## config.mk

```make
export PLATFORM = asap7
export DESIGN_NAME = prio_encoder_q
export DESIGN_NICKNAME = d
export VERILOG_FILES = /design/src/rtl/prio_encoder_q.sv
export SDC_FILE = /design/constraint.sdc
export NUM_CORES = 1
export LEC_CHECK = 0
export ABC_CLOCK_PERIOD_IN_PS = 310
export BUFFER_PORTS_ARGS = -buffer_cell BUFx2_ASAP7_75t_R
export CAP_MARGIN = 20
export CORE_MARGIN = 0.5
export CORE_UTILIZATION = 55
export CORNER = BC
export DETAILED_ROUTE_END_ITERATION = 6
export PLACE_DENSITY = 0.84
export SETUP_SLACK_MARGIN = 30.0
export SLEW_MARGIN = 20
export SYNTH_ARGS = -nofsm -noshare
export SYNTH_HDL_FRONTEND = slang
export SYNTH_SLANG_ARGS = --single-unit
```

## constraint.sdc

```tcl
# times in ps, capacitances in fF
create_clock -name clk -period 310 [get_ports clk]
set_input_delay 31 -clock clk [delete_from_list [all_inputs] [get_ports clk]]
set_output_delay 31 -clock clk [all_outputs]
set_load 0.5 [all_outputs]
```

## src/rtl/prio_encoder_q.sv

```systemverilog
// prio_encoder_q: registered N-line priority encoder with a pending register,
// a per-line eligibility mask, fixed or round-robin arbitration, and a
// valid/ready output stage that presents one granted index at a time.
//
// Handshake: code_out is transferred on a rising clk edge where
// code_valid && code_ready. Once code_valid rises, code_out and code_valid
// stay stable until that transfer; code_ready is ignored while code_valid
// is low.
module prio_encoder_q #(
  parameter int N    = 8,
  parameter int IDXW = 3,
  parameter int EDGE = 1,
  parameter int RR   = 0
) (
  input  logic            clk,
  input  logic            rst_n,
  input  logic [N-1:0]    req_in,
  input  logic [N-1:0]    mask,
  output logic [IDXW-1:0] code_out,
  output logic            code_valid,
  input  logic            code_ready,
  output logic [N-1:0]    pending_out,
  output logic            none_out
);

  typedef enum logic {IDLE = 1'b0, PRESENT = 1'b1} state_e;

  state_e          state_q, state_d;
  logic [N-1:0]    req_prev_q, req_prev_d;
  logic [N-1:0]    pending_q, pending_d;
  logic [IDXW-1:0] code_q, code_d;
  logic [IDXW-1:0] last_q, last_d;
  logic            valid_q, valid_d;
  logic            none_q, none_d;

  logic [N-1:0]    set_v;
  logic [N-1:0]    clr_v;
  logic [N-1:0]    elig;
  logic [IDXW-1:0] winner;
  logic            hs;

  assign hs   = valid_q & code_ready;
  assign elig = pending_q & mask;

  // Capture: new requests (level or rising edge) merge into pending; a set
  // arriving in the handshake cycle wins over the clear of the granted line.
  always_comb begin
    req_prev_d = req_in;
    set_v      = (EDGE != 0) ? (req_in & ~req_prev_q) : req_in;
    clr_v      = '0;
    if (hs) clr_v[code_q] = 1'b1;
    pending_d  = (pending_q & ~clr_v) | set_v;
  end

  // Winner search: walk indices base-1, base-2, ... wrapping, ending at base.
  // Base is last_grant in round-robin mode and 0 in fixed mode, which makes
  // the fixed order N-1 down to 0. Later loop iterations have higher
  // priority, so the loop runs from the lowest-priority offset upward.
  always_comb begin
    int base;
    int idx;
    winner = '0;
    base   = (RR != 0) ? int'(last_q) : 0;
    idx    = 0;
    for (int off = N; off >= 1; off--) begin
      idx = base + N - off;
      if (idx >= N) idx = idx - N;
      if (elig[idx[IDXW-1:0]]) winner = idx[IDXW-1:0];
    end
  end

  // Output FSM: load the winner in IDLE, hold it in PRESENT until accepted.
  always_comb begin
    state_d = state_q;
    code_d  = code_q;
    valid_d = valid_q;
    last_d  = last_q;
    none_d  = ~(|elig) & ~valid_q;
    case (state_q)
      IDLE: begin
        if (|elig) begin
          code_d  = winner;
          valid_d = 1'b1;
          state_d = PRESENT;
        end
      end
      PRESENT: begin
        if (hs) begin
          valid_d = 1'b0;
          last_d  = code_q;
          state_d = IDLE;
        end
      end
      default: begin
        valid_d = 1'b0;
        state_d = IDLE;
      end
    endcase
  end

  // State registers with asynchronous active-low reset.
  always_ff @(posedge clk or negedge rst_n) begin
    if (!rst_n) begin
      state_q    <= IDLE;
      req_prev_q <= '0;
      pending_q  <= '0;
      code_q     <= '0;
      last_q     <= '0;
      valid_q    <= 1'b0;
      none_q     <= 1'b1;
    end else begin
      state_q    <= state_d;
      req_prev_q <= req_prev_d;
      pending_q  <= pending_d;
      code_q     <= code_d;
      last_q     <= last_d;
      valid_q    <= valid_d;
      none_q     <= none_d;
    end
  end

  assign code_out    = code_q;
  assign code_valid  = valid_q;
  assign pending_out = pending_q;
  assign none_out    = none_q;

endmodule
```

## asap7_excerpts/config.mk

```make
# Some lines of asap7/config.mk
# A value set with ?= is a default, which the design's own settings replace.
export DONT_USE_CELLS          = *x1p*_ASAP7* *xp*_ASAP7*
export DONT_USE_CELLS          += SDF* ICG*
export MIN_ROUTING_LAYER       ?= M2
export MIN_CLK_ROUTING_LAYER   ?= M4
export MAX_ROUTING_LAYER       ?= M7
```

## asap7_excerpts/tech.lef

```lef
# Some lines of asap7/lef/asap7_tech_1x_201209.lef
LAYER M2
  TYPE ROUTING ;
  DIRECTION HORIZONTAL ;
  WIDTH 0.018 ;
  PITCH 0.045 0.036 ;
END M2
LAYER M3
  TYPE ROUTING ;
  DIRECTION VERTICAL ;
  PITCH 0.036 ;
  WIDTH 0.018 ;
END M3
LAYER M4
  TYPE ROUTING ;
  DIRECTION HORIZONTAL ;
  PITCH 0.048 ;
  WIDTH 0.024 ;
END M4
LAYER M5
  TYPE ROUTING ;
  DIRECTION VERTICAL ;
  PITCH 0.048 ;
  WIDTH 0.024 ;
END M5
LAYER M6
  TYPE ROUTING ;
  DIRECTION HORIZONTAL ;
  PITCH 0.064 ;
  WIDTH 0.032 ;
END M6
LAYER M7
  TYPE ROUTING ;
  DIRECTION VERTICAL ;
  PITCH 0.064 ;
  WIDTH 0.032 ;
  TYPE ROUTING ;
  DIRECTION VERTICAL ;
END M7
# Some lines of asap7/lef/asap7sc7p5t_28_R_1x_220121a.lef
SITE asap7sc7p5t
  CLASS CORE ;
  SIZE 0.054 BY 0.270 ;
END asap7sc7p5t
```

## asap7_excerpts/setRC.tcl

```tcl
# Some lines of asap7/setRC.tcl
# Resistance in kohm and capacitance in fF, per um of wire. Final timing uses extracted values instead.
set_layer_rc -layer M2 -resistance 4.62311E-02 -capacitance 1.84542E-01
set_layer_rc -layer M3 -resistance 3.63251E-02 -capacitance 1.53955E-01
set_layer_rc -layer M4 -resistance 2.03083E-02 -capacitance 1.89434E-01
set_layer_rc -layer M5 -resistance 1.93005E-02 -capacitance 1.71593E-01
set_layer_rc -layer M6 -resistance 1.18619E-02 -capacitance 1.76146E-01
set_layer_rc -layer M7 -resistance 1.25311E-02 -capacitance 1.47030E-01
set_wire_rc -signal -resistance 3.23151E-02 -capacitance 1.73323E-01
set_wire_rc -clock -resistance 5.13971E-02 -capacitance 1.44549E-01
```

## asap7_excerpts/cells.lib

```liberty
/* An excerpt, not the whole library; the values are those that the flow read. Cells: for some kinds
   of gate, the type with the most total area after synthesis of the first run. It also covers part
   of the worst setup path after layout of the first run. Delay tables are given for some arcs of
   that path, cut to the rows and columns near its slews and loads. The other tables are samples,
   cut to their first index points. Units and nominal conditions, the same in each file, are given
   once. Other cells, attributes and tables are omitted. */
/* asap7/lib/NLDM/asap7sc7p5t_AO_RVT_FF_nldm_211120.lib.gz */
library (asap7sc7p5t_AO_RVT_FF_nldm_211120) {
  delay_model : table_lookup;
  capacitive_load_unit (1,ff);
  leakage_power_unit : "1pW";
  time_unit : "1ps";
  voltage_unit : "1V";
  nom_temperature : 0;
  nom_voltage : 0.77;
  operating_conditions (PVT_0P77V_0C) {
    process : 1;
    temperature : 0;
    voltage : 0.77;
  }
  power_lut_template (power_template_7x7_x1) {
    variable_1 : input_transition_time;
    variable_2 : total_output_net_capacitance;
  }
  cell (AO22x1_ASAP7_75t_R) {
    area : 0.13122;
    leakage_power () {
      value : 71.8776;
    }
    pin (Y) {
      direction : output;
      function : "(A1 * A2) + (B1 * B2)";
      internal_power () {
        related_pin : "B2";
        when : "(!A1 * !A2 * B1)";
        rise_power (power_template_7x7_x1) {
          index_1 ("5, 10");
          index_2 ("0.72, 1.44");
          values ( \
            "0.130916, 0.136269", \
            "0.126474, 0.131515" \
          );
        }
      }
    }
    pin (A1) {
      direction : input;
      capacitance : 0.415121;
      rise_capacitance : 0.415121;
      fall_capacitance : 0.414887;
    }
    pin (A2) {
      direction : input;
      capacitance : 0.451093;
      rise_capacitance : 0.445555;
      fall_capacitance : 0.451093;
    }
    pin (B1) {
      direction : input;
      capacitance : 0.439486;
      rise_capacitance : 0.439486;
      fall_capacitance : 0.434294;
    }
    pin (B2) {
      direction : input;
      capacitance : 0.466129;
      rise_capacitance : 0.466129;
      fall_capacitance : 0.465552;
    }
  }
}
/* asap7/lib/NLDM/asap7sc7p5t_INVBUF_RVT_FF_nldm_220122.lib.gz */
library (asap7sc7p5t_INVBUF_RVT_FF_nldm_211120) {
  lu_table_template (delay_template_7x7_x1) {
    variable_1 : input_net_transition;
    variable_2 : total_output_net_capacitance;
  }
  cell (BUFx2_ASAP7_75t_R) {
    area : 0.0729;
    pin (Y) {
      direction : output;
      function : "A";
      timing () {
        related_pin : "A";
        timing_sense : positive_unate;
        timing_type : combinational;
        cell_rise (delay_template_7x7_x1) {
          index_1 ("20, 40");
          index_2 ("1.44, 2.88");
          values ( \
            "17.1077, 19.4002", \
            "20.8177, 23.184" \
          );
        }
      }
    }
    pin (A) {
      direction : input;
      capacitance : 0.577042;
      rise_capacitance : 0.577042;
      fall_capacitance : 0.576706;
    }
  }
  cell (INVx1_ASAP7_75t_R) {
    area : 0.04374;
    pin (Y) {
      direction : output;
      function : "!A";
      timing () {
        related_pin : "A";
        timing_sense : negative_unate;
        timing_type : combinational;
        cell_rise (delay_template_7x7_x1) {
          index_1 ("20, 40, 80");
          index_2 ("1.44, 2.88, 5.76");
          values ( \
            "11.5546, 16.0743, 23.6779", \
            "15.3862, 21.4407, 30.6086", \
            "20.7902, 28.861, 41.2033" \
          );
        }
      }
    }
    pin (A) {
      direction : input;
      capacitance : 0.683716;
      rise_capacitance : 0.683678;
      fall_capacitance : 0.683716;
    }
  }
  cell (INVx3_ASAP7_75t_R) {
    area : 0.0729;
    leakage_power () {
      value : 97.8486;
    }
    pin (Y) {
      direction : output;
      function : "!A";
    }
    pin (A) {
      direction : input;
      capacitance : 1.95945;
      rise_capacitance : 1.95867;
      fall_capacitance : 1.95945;
    }
  }
}
/* asap7/lib/NLDM/asap7sc7p5t_OA_RVT_FF_nldm_211120.lib.gz */
library (asap7sc7p5t_OA_RVT_FF_nldm_211120) {
  cell (OA21x2_ASAP7_75t_R) {
    area : 0.10206;
    leakage_power () {
      value : 118.393;
    }
    pin (Y) {
      direction : output;
      function : "(A1 * B) + (A2 * B)";
    }
    pin (A1) {
      direction : input;
      capacitance : 0.618357;
      rise_capacitance : 0.61012;
      fall_capacitance : 0.618357;
    }
    pin (A2) {
      direction : input;
      capacitance : 0.64849;
      rise_capacitance : 0.64849;
      fall_capacitance : 0.648421;
    }
    pin (B) {
      direction : input;
      capacitance : 0.636321;
      rise_capacitance : 0.636321;
      fall_capacitance : 0.629252;
    }
  }
}
/* asap7/lib/NLDM/asap7sc7p5t_SIMPLE_RVT_FF_nldm_211120.lib.gz */
library (asap7sc7p5t_SIMPLE_RVT_FF_nldm_250407) {
  cell (OR3x1_ASAP7_75t_R) {
    area : 0.08748;
    cell_leakage_power : 72.8067;
    leakage_power () {
      value : 72.8067;
    }
    pin (Y) {
      direction : output;
      function : "(A) + (B) + (C)";
    }
    pin (A) {
      direction : input;
      capacitance : 0.653695;
      rise_capacitance : 0.653695;
      fall_capacitance : 0.652467;
    }
    pin (B) {
      direction : input;
      capacitance : 0.613187;
      rise_capacitance : 0.60146;
      fall_capacitance : 0.613187;
    }
    pin (C) {
      direction : input;
      capacitance : 0.646268;
      rise_capacitance : 0.633163;
      fall_capacitance : 0.646268;
    }
  }
}
/* asap7/lib/NLDM/asap7sc7p5t_SEQ_RVT_FF_nldm_220123.lib */
library (asap7sc7p5t_SEQ_RVT_FF_nldm_220123) {
  lu_table_template (delay_template_7x7) {
    variable_1 : input_net_transition;
    variable_2 : total_output_net_capacitance;
  }
  power_lut_template (passive_power_template_7x1) {
    variable_1 : input_transition_time;
  }
  cell (DFFASRHQNx1_ASAP7_75t_R) {
    area : 0.37908;
    leakage_power () {
      value : 190.671;
    }
    pin (QN) {
      direction : output;
      function : "IQN";
      timing () {
        related_pin : "CLK";
        timing_sense : non_unate;
        timing_type : rising_edge;
        cell_fall (delay_template_7x7) {
          index_1 ("10, 20, 40");
          index_2 ("5.76, 11.52");
          values ( \
            "57.9249, 73.4601", \
            "60.73, 76.2625", \
            "64.8754, 80.4174" \
          );
        }
      }
    }
    pin (CLK) {
      direction : input;
      capacitance : 0.503152;
      rise_capacitance : 0.503152;
      fall_capacitance : 0.502958;
      internal_power () {
        when : "(!D * !RESETN * !SETN * !QN)";
        rise_power (passive_power_template_7x1) {
          index_1 ("5, 10, 20");
          values ( \
            "0.3345, 0.32966, 0.324972" \
          );
        }
      }
    }
    pin (D) {
      direction : input;
      capacitance : 0.623429;
      rise_capacitance : 0.623429;
      fall_capacitance : 0.620511;
    }
    pin (RESETN) {
      direction : input;
      capacitance : 0.802909;
      rise_capacitance : 0.802909;
      fall_capacitance : 0.800303;
    }
    pin (SETN) {
      direction : input;
      capacitance : 1.16446;
      rise_capacitance : 1.16211;
      fall_capacitance : 1.16446;
    }
    ff (IQN,IQNN) {
      clear : "!SETN";
      clocked_on : "CLK";
      next_state : "!D";
      preset : "!RESETN";
    }
  }
}
```

* Use of the excerpt's cells after synthesis of the first run
Instances and area:
- DFFASRHQNx1 | number 22, area of all instances 8.340 um2
- AO22x1 | number 8, area of all instances 1.050 um2
- OA21x2 | number 6, area of all instances 0.612 um2
- OR3x1 | number 5, area of all instances 0.437 um2
- INVx3 | number 4, area of all instances 0.292 um2
- INVx1 | number 6, area of all instances 0.262 um2
- BUFx2 | number 1, area of all instances 0.073 um2
- other types (15) | number 30, area of all instances 3.076 um2
- all cells | number 82, area of all instances 14.143 um2

* Cell delays on the worst setup path of the routed design of the first run
Loads are pin plus wire capacitance. Wire resistance can move a delay away from a plain table lookup.
Launch: kind flip-flop to output port, clock arrival at the launching flip-flop 35.0 ps
Arc by arc:
- DFFASRHQNx1 | pins CLK -> QN, edge in and out rise -> fall, wire delay to the input 0.0 ps, input transition 27.3 ps, load capacitance 6.59 fF, arc delay 64.2 ps, arrival at the output 99.2 ps
- INVx1 | pins A -> Y, edge in and out fall -> rise, wire delay to the input 0.6 ps, input transition 46.1 ps, load capacitance 3.08 fF, arc delay 23.1 ps, arrival at the output 122.8 ps
- BUFx2 | pins A -> Y, edge in and out rise -> rise, wire delay to the input 0.3 ps, input transition 29.3 ps, load capacitance 0.92 fF, arc delay 18.0 ps, arrival at the output 141.1 ps
End of the path: arrival time 141.3 ps, required time 279.0 ps, path slack 137.7 ps

==> impl_metrics.tcl, run 1 <==
set metrics [dict create \
    relSlewSlack 0.785 \
    use_m2 0.227 \
    ant_nets 0 \
    cts.path.max_buffers 2 \
    path_class "reg2out" \
    cts-resized-gates 0 \
    use_m3 0.197 \
    area_growth_pct 36.8 \
    m2Wirelength_um 87 \
    yosys_register_bits 22 \
    period_share 0.556 \
    via_count 1073 \
    reg2regPathDepth 5 \
    cp.depth 2 \
    worstMarginPinSlew_ps 68.7 \
    critical_path.cell_chain "INVx1 -> BUFx2" \
    overflow 0 \
    p_total_uw 279 \
    yosysWarningCount 1 \
    power_density_nw_per_um2 14400 \
    dp_slack_ps 149 \
    drt-initial-drc-count 6 \
    worst_setup_path_end_kind "output port" \
    wl_per_cell_um 1.46 \
    drive_gt1_frac 0.459 \
    vias_per_cell 5.90 \
    seq_area_frac_synth 0.590 \
    fin_setup_tns_ps 0 \
    start_util 0.579 \
    io_pins 32 \
    power_leakage_nw 9.35 \
    crit_path_start_kind "flip-flop" \
    hold_class "in2async" \
    core_area_um2 24.4 \
    cts.clk_slew.worst_paths_ps 27 \
    cp_max_fo 8 \
    busiest_layer "M2" \
    async_reset_ff_frac 1.00 \
    use_m4 0.0335 \
    cts-buffers-inserted 3 \
    die_h_um 6.07 \
    worstPathArrival_ps 141 \
    clock-sinks 22 \
    synth-simple-area-share 0.110 \
    slowest_delay_ps 64 \
    final-max-slew-violation-count 0 \
    synthCells 82 \
    cp_top_family "flip-flops" \
    synth_ff_type "DFFASRHQNx1" \
    wl_m3_um 136 \
    drc 0 \
    status "completed" \
    synth_xor_area_frac 0 \
    setup_violations 0 \
    final_area_um2 19.3 \
    grt_usage 0.0997 \
    synthesis.area_um2 14.1 \
    grt_max_degree 23 \
    drt-total-wl_um 266 \
    ys_top_cells_by_area "DFFASRHQNx1 (59%), AO22x1 (7.4%), OA21x2 (4.3%)" \
    dpl_cell_area_um2 18.3 \
    crit_path_top_delay_cell "DFFASRHQNx1" \
    drt_pre_antenna_iters 2 \
    clock.fmax_ghz 5.81 \
    fin_nets 166 \
    port-buffer-count 31 \
    clk_latency_ps 35 \
    yosysTopAreaCell "DFFASRHQNx1" \
    yosys.cell_types.count 22 \
    grt_first_pass_wirelength_um 442 \
    synth-compound-area-share 0.224 \
    n_antenna_cell 0 \
    finClkSkew_ps 2.89 \
    crit_buf_inv 2 \
    dieWidth_um 6.07 \
    synthAdderAreaFrac 0 \
    synth.avg_cell_area_um2 0.172 \
    root_buffer "BUFx2" \
    grt_pass1_vias 1031 \
    finalHoldViolations 0 \
    cap_viol_max_count 0 \
    finalCriticalPeriod_ps 172 \
    max-vdd-ir-drop_v 0.00769 \
    worstPathRequired_ps 279 \
    cts_setup_buffers 0 \
    synth_top_area_frac 0.590 \
    die_area_um2 36.8 \
    htree_levels 1 \
    rsz0062_at_grt "false" \
    nFillCells 134 \
    hpwl_um 208 \
    synth_comb_area_leader "compound AO/OA/AOI/OAI gates" \
    finalWorstSetupSlack_ps 138 \
    place.gp.congestion 0.504 \
    cts_tree "done" \
    dr_wl_m4_um 29 \
    fp-row-count 18 \
]
## layout make-up
class | count | area, um2 | share of cell area
tie | 22 | 0.962 | 0.0497
inverter | 16 | 0.962 | 0.0497
timing repair buffer | 40 | 2.92 | 0.151
clock buffer | 4 | 0.394 | 0.0203
multi-input combinational | 42 | 4.72 | 0.244
tap | 36 | 1.05 | 0.0543
sequential | 22 | 8.34 | 0.431
## state kept, by name, indices dropped and copies added (netlist names)
| register | cells |
|---|---|
| code_valid | 1 |
| req_prev_q | 8 |
| pending_out | 8 |
| state_q | 1 |
| code_out | 3 |
| none_out | 1 |
## kinds of logic (layout without fill, tap and decap cells)
group / after synthesis / count (layout)
AOI/OAI and AO/OA: 27 / 27
buffers and inverters: 17 / 60
DFF: 22 / 22
other: 1 / 22
and+or+nand+nor: 15 / 15
## stage by stage
stage	hold WS, ps	utilization	std cells
6_report	0.866	0.793	182
5_1_grt	1.27	0.793	182
4_1_cts	2.60	0.793	182
3_5_place_dp	33.0	0.750	169
3_3_place_gp	32.8	0.750	169
2_1_floorplan	5.21	-	103
## cell usage after synthesis (2+ instances only)
master	n
INVx2	4
OA21x2	6
AO22x1	8
OR3x1	5
INVx1	6
OR5x1	3
AO21x1	5
DFFASRHQNx1	22
NAND2x1	3
INVx4	2
AO32x1	2
AO22x2	3
INVx3	4
## layout by cell type (no fill, tap or decap), drive strengths merged
| master | synthesis | routed |
|---|---|---|
| BUF | 1 | 44 |
| DFFASRHQN | 22 | 22 |
| TIEHI | 1 | 22 |
| INV | 16 | 16 |
| AO22 | 11 | 11 |
| OA21 | 6 | 6 |
| AO21 | 6 | 6 |
| OR3 | 5 | 5 |
| NAND2 | 4 | 4 |
| OR5 | 3 | 3 |
| AO32 | 2 | 2 |
| OR4 | 2 | 2 |
| NOR2 | 1 | 1 |
| AOI22 | 1 | 1 |
| OAI22 | 1 | 1 |
## worst paths after layout
| check | from | end | slack, ps |
|---|---|---|---|
| worst max-delay path | code_valid$_DFFE_PN0P_ | code_valid | 138 |
| worst min-delay path | rst_n | req_prev_q[3]$_DFF_PN0_ | 0.9 |
| worst max register to register | pending_out[2]$_DFF_PN0_ | code_out[1]$_DFFE_PN0P_ | 145 |
| worst min register to register | req_prev_q[5]$_DFF_PN0_ | pending_out[5]$_DFF_PN0_ | 41 |
| max in group asynchronous | rst_n | none_out$_DFF_PN1_ | 275 |
| min in group clk | req_in[1] | req_prev_q[1]$_DFF_PN0_ | 4 |
## layer usage
layer  share of wire  vias to the layer above
M4              0.11                       24
M2              0.33                      570
M3              0.51                       84
M1                 -                      395
M5             0.045                        0
M6                 0                        0
M7                 0                        -
## what timing repair did
| action | 4_1_cts | 5_1_grt |
|---|---|---|
| endpoints found under the setup margin | 0 | 0 |
| hold endpoints to repair | 9 | 0 |
| hold buffers | 9 | 0 |
## where the power goes
| group | total [mW] | switching, mW | internal [mW] | leakage [nW] |
|---|---|---|---|---|
| Clock | 0.0598 | 0.0321 | 0.0277 | 0.283 |
| Sequential | 0.136 | 0.0212 | 0.114 | 2.70 |
| Combinational | 0.0838 | 0.0398 | 0.0440 | 6.37 |
| Total | 0.279 | 0.0931 | 0.186 | 9.35 |
## worst register-to-register path: stages, from the launching register on
cell and delay, ps:
DFFASRHQNx1 51, INVx4 8, AO22x2 21, OR4x2 42, NAND2x2 13, OA21x2 19
Power figures use the tool's default switching activity.
==> run 2, diff against run 1 <==
ABC_CLOCK_PERIOD_IN_PS = 150   (was 310)
CORE_UTILIZATION = 46   (was 55)
PLACE_DENSITY = 0.75   (was 0.84)
clock period = 150 ps   (was 310 ps; I/O delays follow)
==> impl_metrics.tcl, run 2 (synthesis results as in run 1) <==
set metrics [dict create \
    worstMarginPinSlew_ps 65.7 \
    final_common_cell "BUFx2" \
    drt-total-wl_um 328 \
    grt_pass1_vias 1309 \
    path_class "reg2reg" \
    clk_latency_ps 36 \
    final_util 0.792 \
    grt_max_degree 22 \
    cts_tree "done" \
    busiest_layer "M3" \
    rsz0062_at_grt "true" \
    crit_buf_inv 1 \
    clock-sinks 22 \
    worst_setup_path_end_kind "flip-flop" \
    io_pins 32 \
    slowest_delay_ps 51 \
    cap_viol_max_count 0 \
    final-max-slew-violation-count 0 \
    nFillCells 136 \
    ff_latch_area_um2 8.34 \
    drc 0 \
    die_area_um2 42.8 \
    cts.clk_slew.worst_paths_ps 27 \
    dp_cells 182 \
    p_total_uw 686 \
    use_m3 0.225 \
    power_leakage_nw 14.1 \
    fin_nets 206 \
    ant_nets 0 \
    root_buffer "BUFx2" \
    drt-initial-drc-count 19 \
    status "finished with violations" \
    finalHoldViolations 0 \
    worstPathRequired_ps 174 \
    period_share 1.07 \
    dp_slack_ps -4.02 \
    crit_start "pending_out[2]$_DFF_PN0_" \
    crit_path_top_delay_cell "DFFASRHQNx1" \
    violations "setup timing" \
    hpwl_um 219 \
    start_util 0.480 \
    clock.fmax_ghz 6.26 \
    area_growth_pct 64.9 \
    wl_per_cell_um 1.45 \
    cp_max_fo 4 \
    grt_usage 0.103 \
    final_cell_count_no_fill 226 \
    multi_input_area_um2 4.78 \
    grt_first_pass_wirelength_um 550 \
    hold_class "in2reg" \
    cts.path.max_buffers 2 \
    die_h_um 6.54 \
    n_antenna_cell 0 \
    dieWidth_um 6.54 \
    overflow 0 \
    core_area_um2 29.5 \
    setup_violations 6 \
    finClkSkew_ps 3.49 \
    finalWorstSetupSlack_ps -9.75 \
    port-buffer-count 31 \
    use_m4 0.0230 \
    rr_startpoint "pending_out[2]$_DFF_PN0_" \
    critical_path.cell_chain "INVx4 -> AO22x2 -> OR4x2 -> NAND2x2 -> OA21x2" \
    relSlewSlack 0.795 \
    finalCriticalPeriod_ps 160 \
    place.gp.congestion 0.503 \
    drive_gt1_frac 0.591 \
    max-vdd-ir-drop_v 0.0192 \
    via_count 1293 \
    cts-buffers-inserted 3 \
    htree_levels 1 \
    cp_top_family "simple AND/OR/NAND/NOR gates" \
    vias_per_cell 5.72 \
    power_density_nw_per_um2 29400 \
    worstPathArrival_ps 184 \
    use_m2 0.213 \
    crit_path_start_kind "flip-flop" \
    fp-row-count 20 \
    min-delay-start "req_in[3]" \
    final_cell_mix "BUFx2 (54), DFFASRHQNx1 (22), TIEHIx1 (22), BUFx3 (19)" \
    drt_pre_antenna_iters 2 \
]
-- run 2: report_power, final --
part	leakage (nW)	switching [mW]	internal, mW
Combinational	11.2	0.133	0.188
Clock	0.179	0.0701	0.0312
Sequential	2.70	0.0273	0.236
Total	14.1	0.230	0.455
-- run 2: repair_timing --
item,in CTS,in global routing
pin swaps,8,9
setup endpoints to repair,25,26
setup buffers,9,2
hold buffers,28,1
endpoints found under the hold margin,39,1
gates resized for setup,22,2
-- run 2: path summary, 6_finish.rpt --
kind	to	slack [ps]	cells past startpoint
setup / recovery	code_out[1]$_DFFE_PN0P_	-10	5
hold reg to reg	pending_out[5]$_DFF_PN0_	41	1
setup reg to reg	code_out[1]$_DFFE_PN0P_	-10	5
max in group asynchronous	pending_out[1]$_DFF_PN0_	97	5
hold / removal	req_prev_q[3]$_DFF_PN0_	2	3
min in group asynchronous	none_out$_DFF_PN1_	3	4
-- run 2: routing by layer --
| metal | vias up | share of wire | wire length [um] |
|---|---|---|---|
| M7 | - | 0 | 0 |
| M6 | 0 | 0 | 0 |
| M5 | 0 | 0.049 | 16 |
| M4 | 35 | 0.088 | 29 |
| M3 | 90 | 0.53 | 175 |
| M2 | 693 | 0.32 | 106 |
| M1 | 475 | - | - |
-- run 2: metrics by stage --
step,TNS [ps],area [um2],hold slack [ps]
6_report,-44.6,23.3,1.60
5_1_grt,-67.5,23.3,0.428
4_1_cts,-39.0,23.0,0.0757
3_5_place_dp,-14.9,19.2,17.0
3_3_place_gp,-3.47,19.2,16.8
2_1_floorplan,-14.8,15.1,-10.8
-- run 2: cell type report --
| class | count | area share |
|---|---|---|
| clock inverters | 1 | 0.00313 |
| flip-flops and latches | 22 | 0.358 |
| multi-input cells | 42 | 0.205 |
| repair buffers | 80 | 0.291 |
| clock buffers | 3 | 0.00938 |
| inverters | 16 | 0.0431 |
| well taps | 40 | 0.0500 |
| tie cells | 22 | 0.0413 |
-- run 2: worst min-delay path: stages --
cell and delay [ps]:
BUFx2 10, BUFx2 13, BUFx2 13
==> run 3, diff against run 2 <==
REMOVE_ABC_BUFFERS = 1   (was unset)
==> impl_metrics.tcl, run 3 (synthesis results as in run 1) <==
set metrics [dict create \
    rrSetupSlack_ps -9 \
    drc 0 \
    fin_nets 199 \
    worstPathArrival_ps 183 \
    cts.clk_slew.worst_paths_ps 29 \
    core_area_um2 29.5 \
    finalWorstSetupSlack_ps -8.53 \
    min_to "req_prev_q[0]$_DFF_PN0_" \
    cts-buffers-inserted 3 \
    power_leakage_nw 13.8 \
    area_growth_pct 60.3 \
    violations "hold timing, setup timing" \
    p_total_uw 646 \
    critical_path.cell_chain "INVx4 -> AO22x2 -> OR4x2 -> NAND2x2 -> OA21x2" \
    finalCriticalPeriod_ps 159 \
    die_h_um 6.54 \
    dieWidth_um 6.54 \
    final_area_um2 22.7 \
    rr_startpoint "pending_out[2]$_DFF_PN0_" \
    setup_violations 6 \
    max-vdd-ir-drop_v 0.0145 \
    hold_class "in2reg" \
    grt_first_pass_wirelength_um 503 \
    clk_latency_ps 36 \
    fin_setup_tns_ps -41.0 \
    dp_cells 181 \
    reg2regPathDepth 5 \
    worstPathRequired_ps 175 \
    dp_slack_ps -3.98 \
    finalHoldViolations 1 \
    holdWs_ps -0.100 \
    min-delay-start "req_in[0]" \
    start_util 0.480 \
    ant_nets 0 \
    clock-sinks 22 \
    final_cell_count_no_fill 218 \
    final-max-slew-violation-count 0 \
    nFillCells 152 \
    hold_depth 3 \
    clock.fmax_ghz 6.31 \
    cp_max_fo 4 \
    status "finished with violations" \
    n_antenna_cell 0 \
    cap_viol_max_count 0 \
    slowest_delay_ps 51 \
    drt-total-wl_um 303 \
    grt_usage 0.0945 \
    port-buffer-count 31 \
    die_area_um2 42.8 \
    cts.path.max_buffers 2 \
    via_count 1174 \
    crit_path_top_delay_cell "DFFASRHQNx1" \
    path_class "reg2reg" \
    drive_gt1_frac 0.584 \
    worstMarginPinSlew_ps 48.8 \
    htree_levels 1 \
    rsz0062_at_grt "true" \
    worst_setup_path_end_kind "flip-flop" \
    power_density_nw_per_um2 28500 \
    final_cell_mix "BUFx2 (46), BUFx3 (23), DFFASRHQNx1 (22), TIEHIx1 (22)" \
    dpl_cell_area_um2 19.1 \
    grt_max_degree 16 \
    overflow 0 \
    finClkSkew_ps 3.81 \
    drt-initial-drc-count 32 \
    hpwl_um 209 \
    place.gp.congestion 0.496 \
    final_common_cell "BUFx2" \
    period_share 1.06 \
    root_buffer "BUFx2" \
    grt_pass1_vias 1233 \
    vias_per_cell 5.39 \
    crit_path_start_kind "flip-flop" \
    cts_tree "done" \
    r2r-end "code_out[1]$_DFFE_PN0P_" \
    final_util 0.770 \
    wl_per_cell_um 1.39 \
    relSlewSlack 0.847 \
    fp-row-count 20 \
    io_pins 32 \
    drt_pre_antenna_iters 3 \
]
==> run 3: cell count changes in the layout (fill, tap and decap cells not counted) <==
| cell | previous run | this run |
|---|---|---|
| OR3x1 | 5 | 4 |
| BUFx6f | 8 | 7 |
| BUFx3 | 19 | 23 |
| INVx3 | 6 | 5 |
| BUFx4f | 2 | 0 |
| BUFx2 | 54 | 46 |
| OR3x2 | 0 | 1 |
| AO22x2 | 3 | 4 |
| AO22x1 | 8 | 7 |
==> run 3: timing repair <==
item | in CTS | in global routing
pin swaps | 21 | 10
endpoints found under the setup margin | 25 | 26
hold endpoints to repair | 39 | 0
hold buffers | 22 | 0
setup buffers | 8 | 4
gates resized for setup | 22 | 2
==> run 3: area by class of cell <==
| cell class | instances | area (um2) | area share |
|---|---|---|---|
| well taps | 40 | 1.17 | 0.0514 |
| clock buffers | 3 | 0.219 | 0.00965 |
| flip-flops and latches | 22 | 8.34 | 0.368 |
| repair buffers | 73 | 6.17 | 0.272 |
| inverters | 16 | 1.01 | 0.0444 |
| tie cells | 22 | 0.962 | 0.0424 |
| multi-input cells | 42 | 4.81 | 0.212 |
==> run 3: worst max-delay path by stage <==
stage,from,endpoint,slack (ps),depth (start not counted)
6_report,pending_out[2]$_DFF_PN0_,code_out[1]$_DFFE_PN0P_,-9,5
4_1_cts,pending_out[2]$_DFF_PN0_,code_out[0]$_DFFE_PN0P_,-7,5
3_3_place_gp,pending_out[2]$_DFF_PN0_,code_out[0]$_DFFE_PN0P_,-3,5
3_5_place_dp,pending_out[3]$_DFF_PN0_,code_out[0]$_DFFE_PN0P_,-4,5
2_1_floorplan,pending_out[2]$_DFF_PN0_,code_out[0]$_DFFE_PN0P_,-6,5
5_1_grt,pending_out[2]$_DFF_PN0_,code_out[1]$_DFFE_PN0P_,-10,5
==> run 3: report_power, final <==
| part | switching, mW | internal (mW) | leakage, nW |
|---|---|---|---|
| Clock | 0.0647 | 0.0275 | 0.130 |
| Sequential | 0.0269 | 0.236 | 2.70 |
| Combinational | 0.123 | 0.168 | 11.0 |
| Total | 0.215 | 0.432 | 13.8 |
==> run 3: critical path: cells and delay by family (launching register included) <==
family | cells | cell delay (ps)
flops | 1 | 51
buf+inv | 1 | 7
simple gates | 2 | 51
compound gates | 2 | 39
==> run 3: metal layers <==
| metal | global-route usage | wire (um) | vias to the layer above |
|---|---|---|---|
| M1 | - | - | 460 |
| M2 | 0.211 | 107 | 626 |
| M3 | 0.192 | 156 | 63 |
| M4 | 0.0281 | 21 | 25 |
| M5 | 0.0350 | 16 | 0 |
| M6 | 0 | 0 | 0 |
| M7 | 0 | 0 | - |
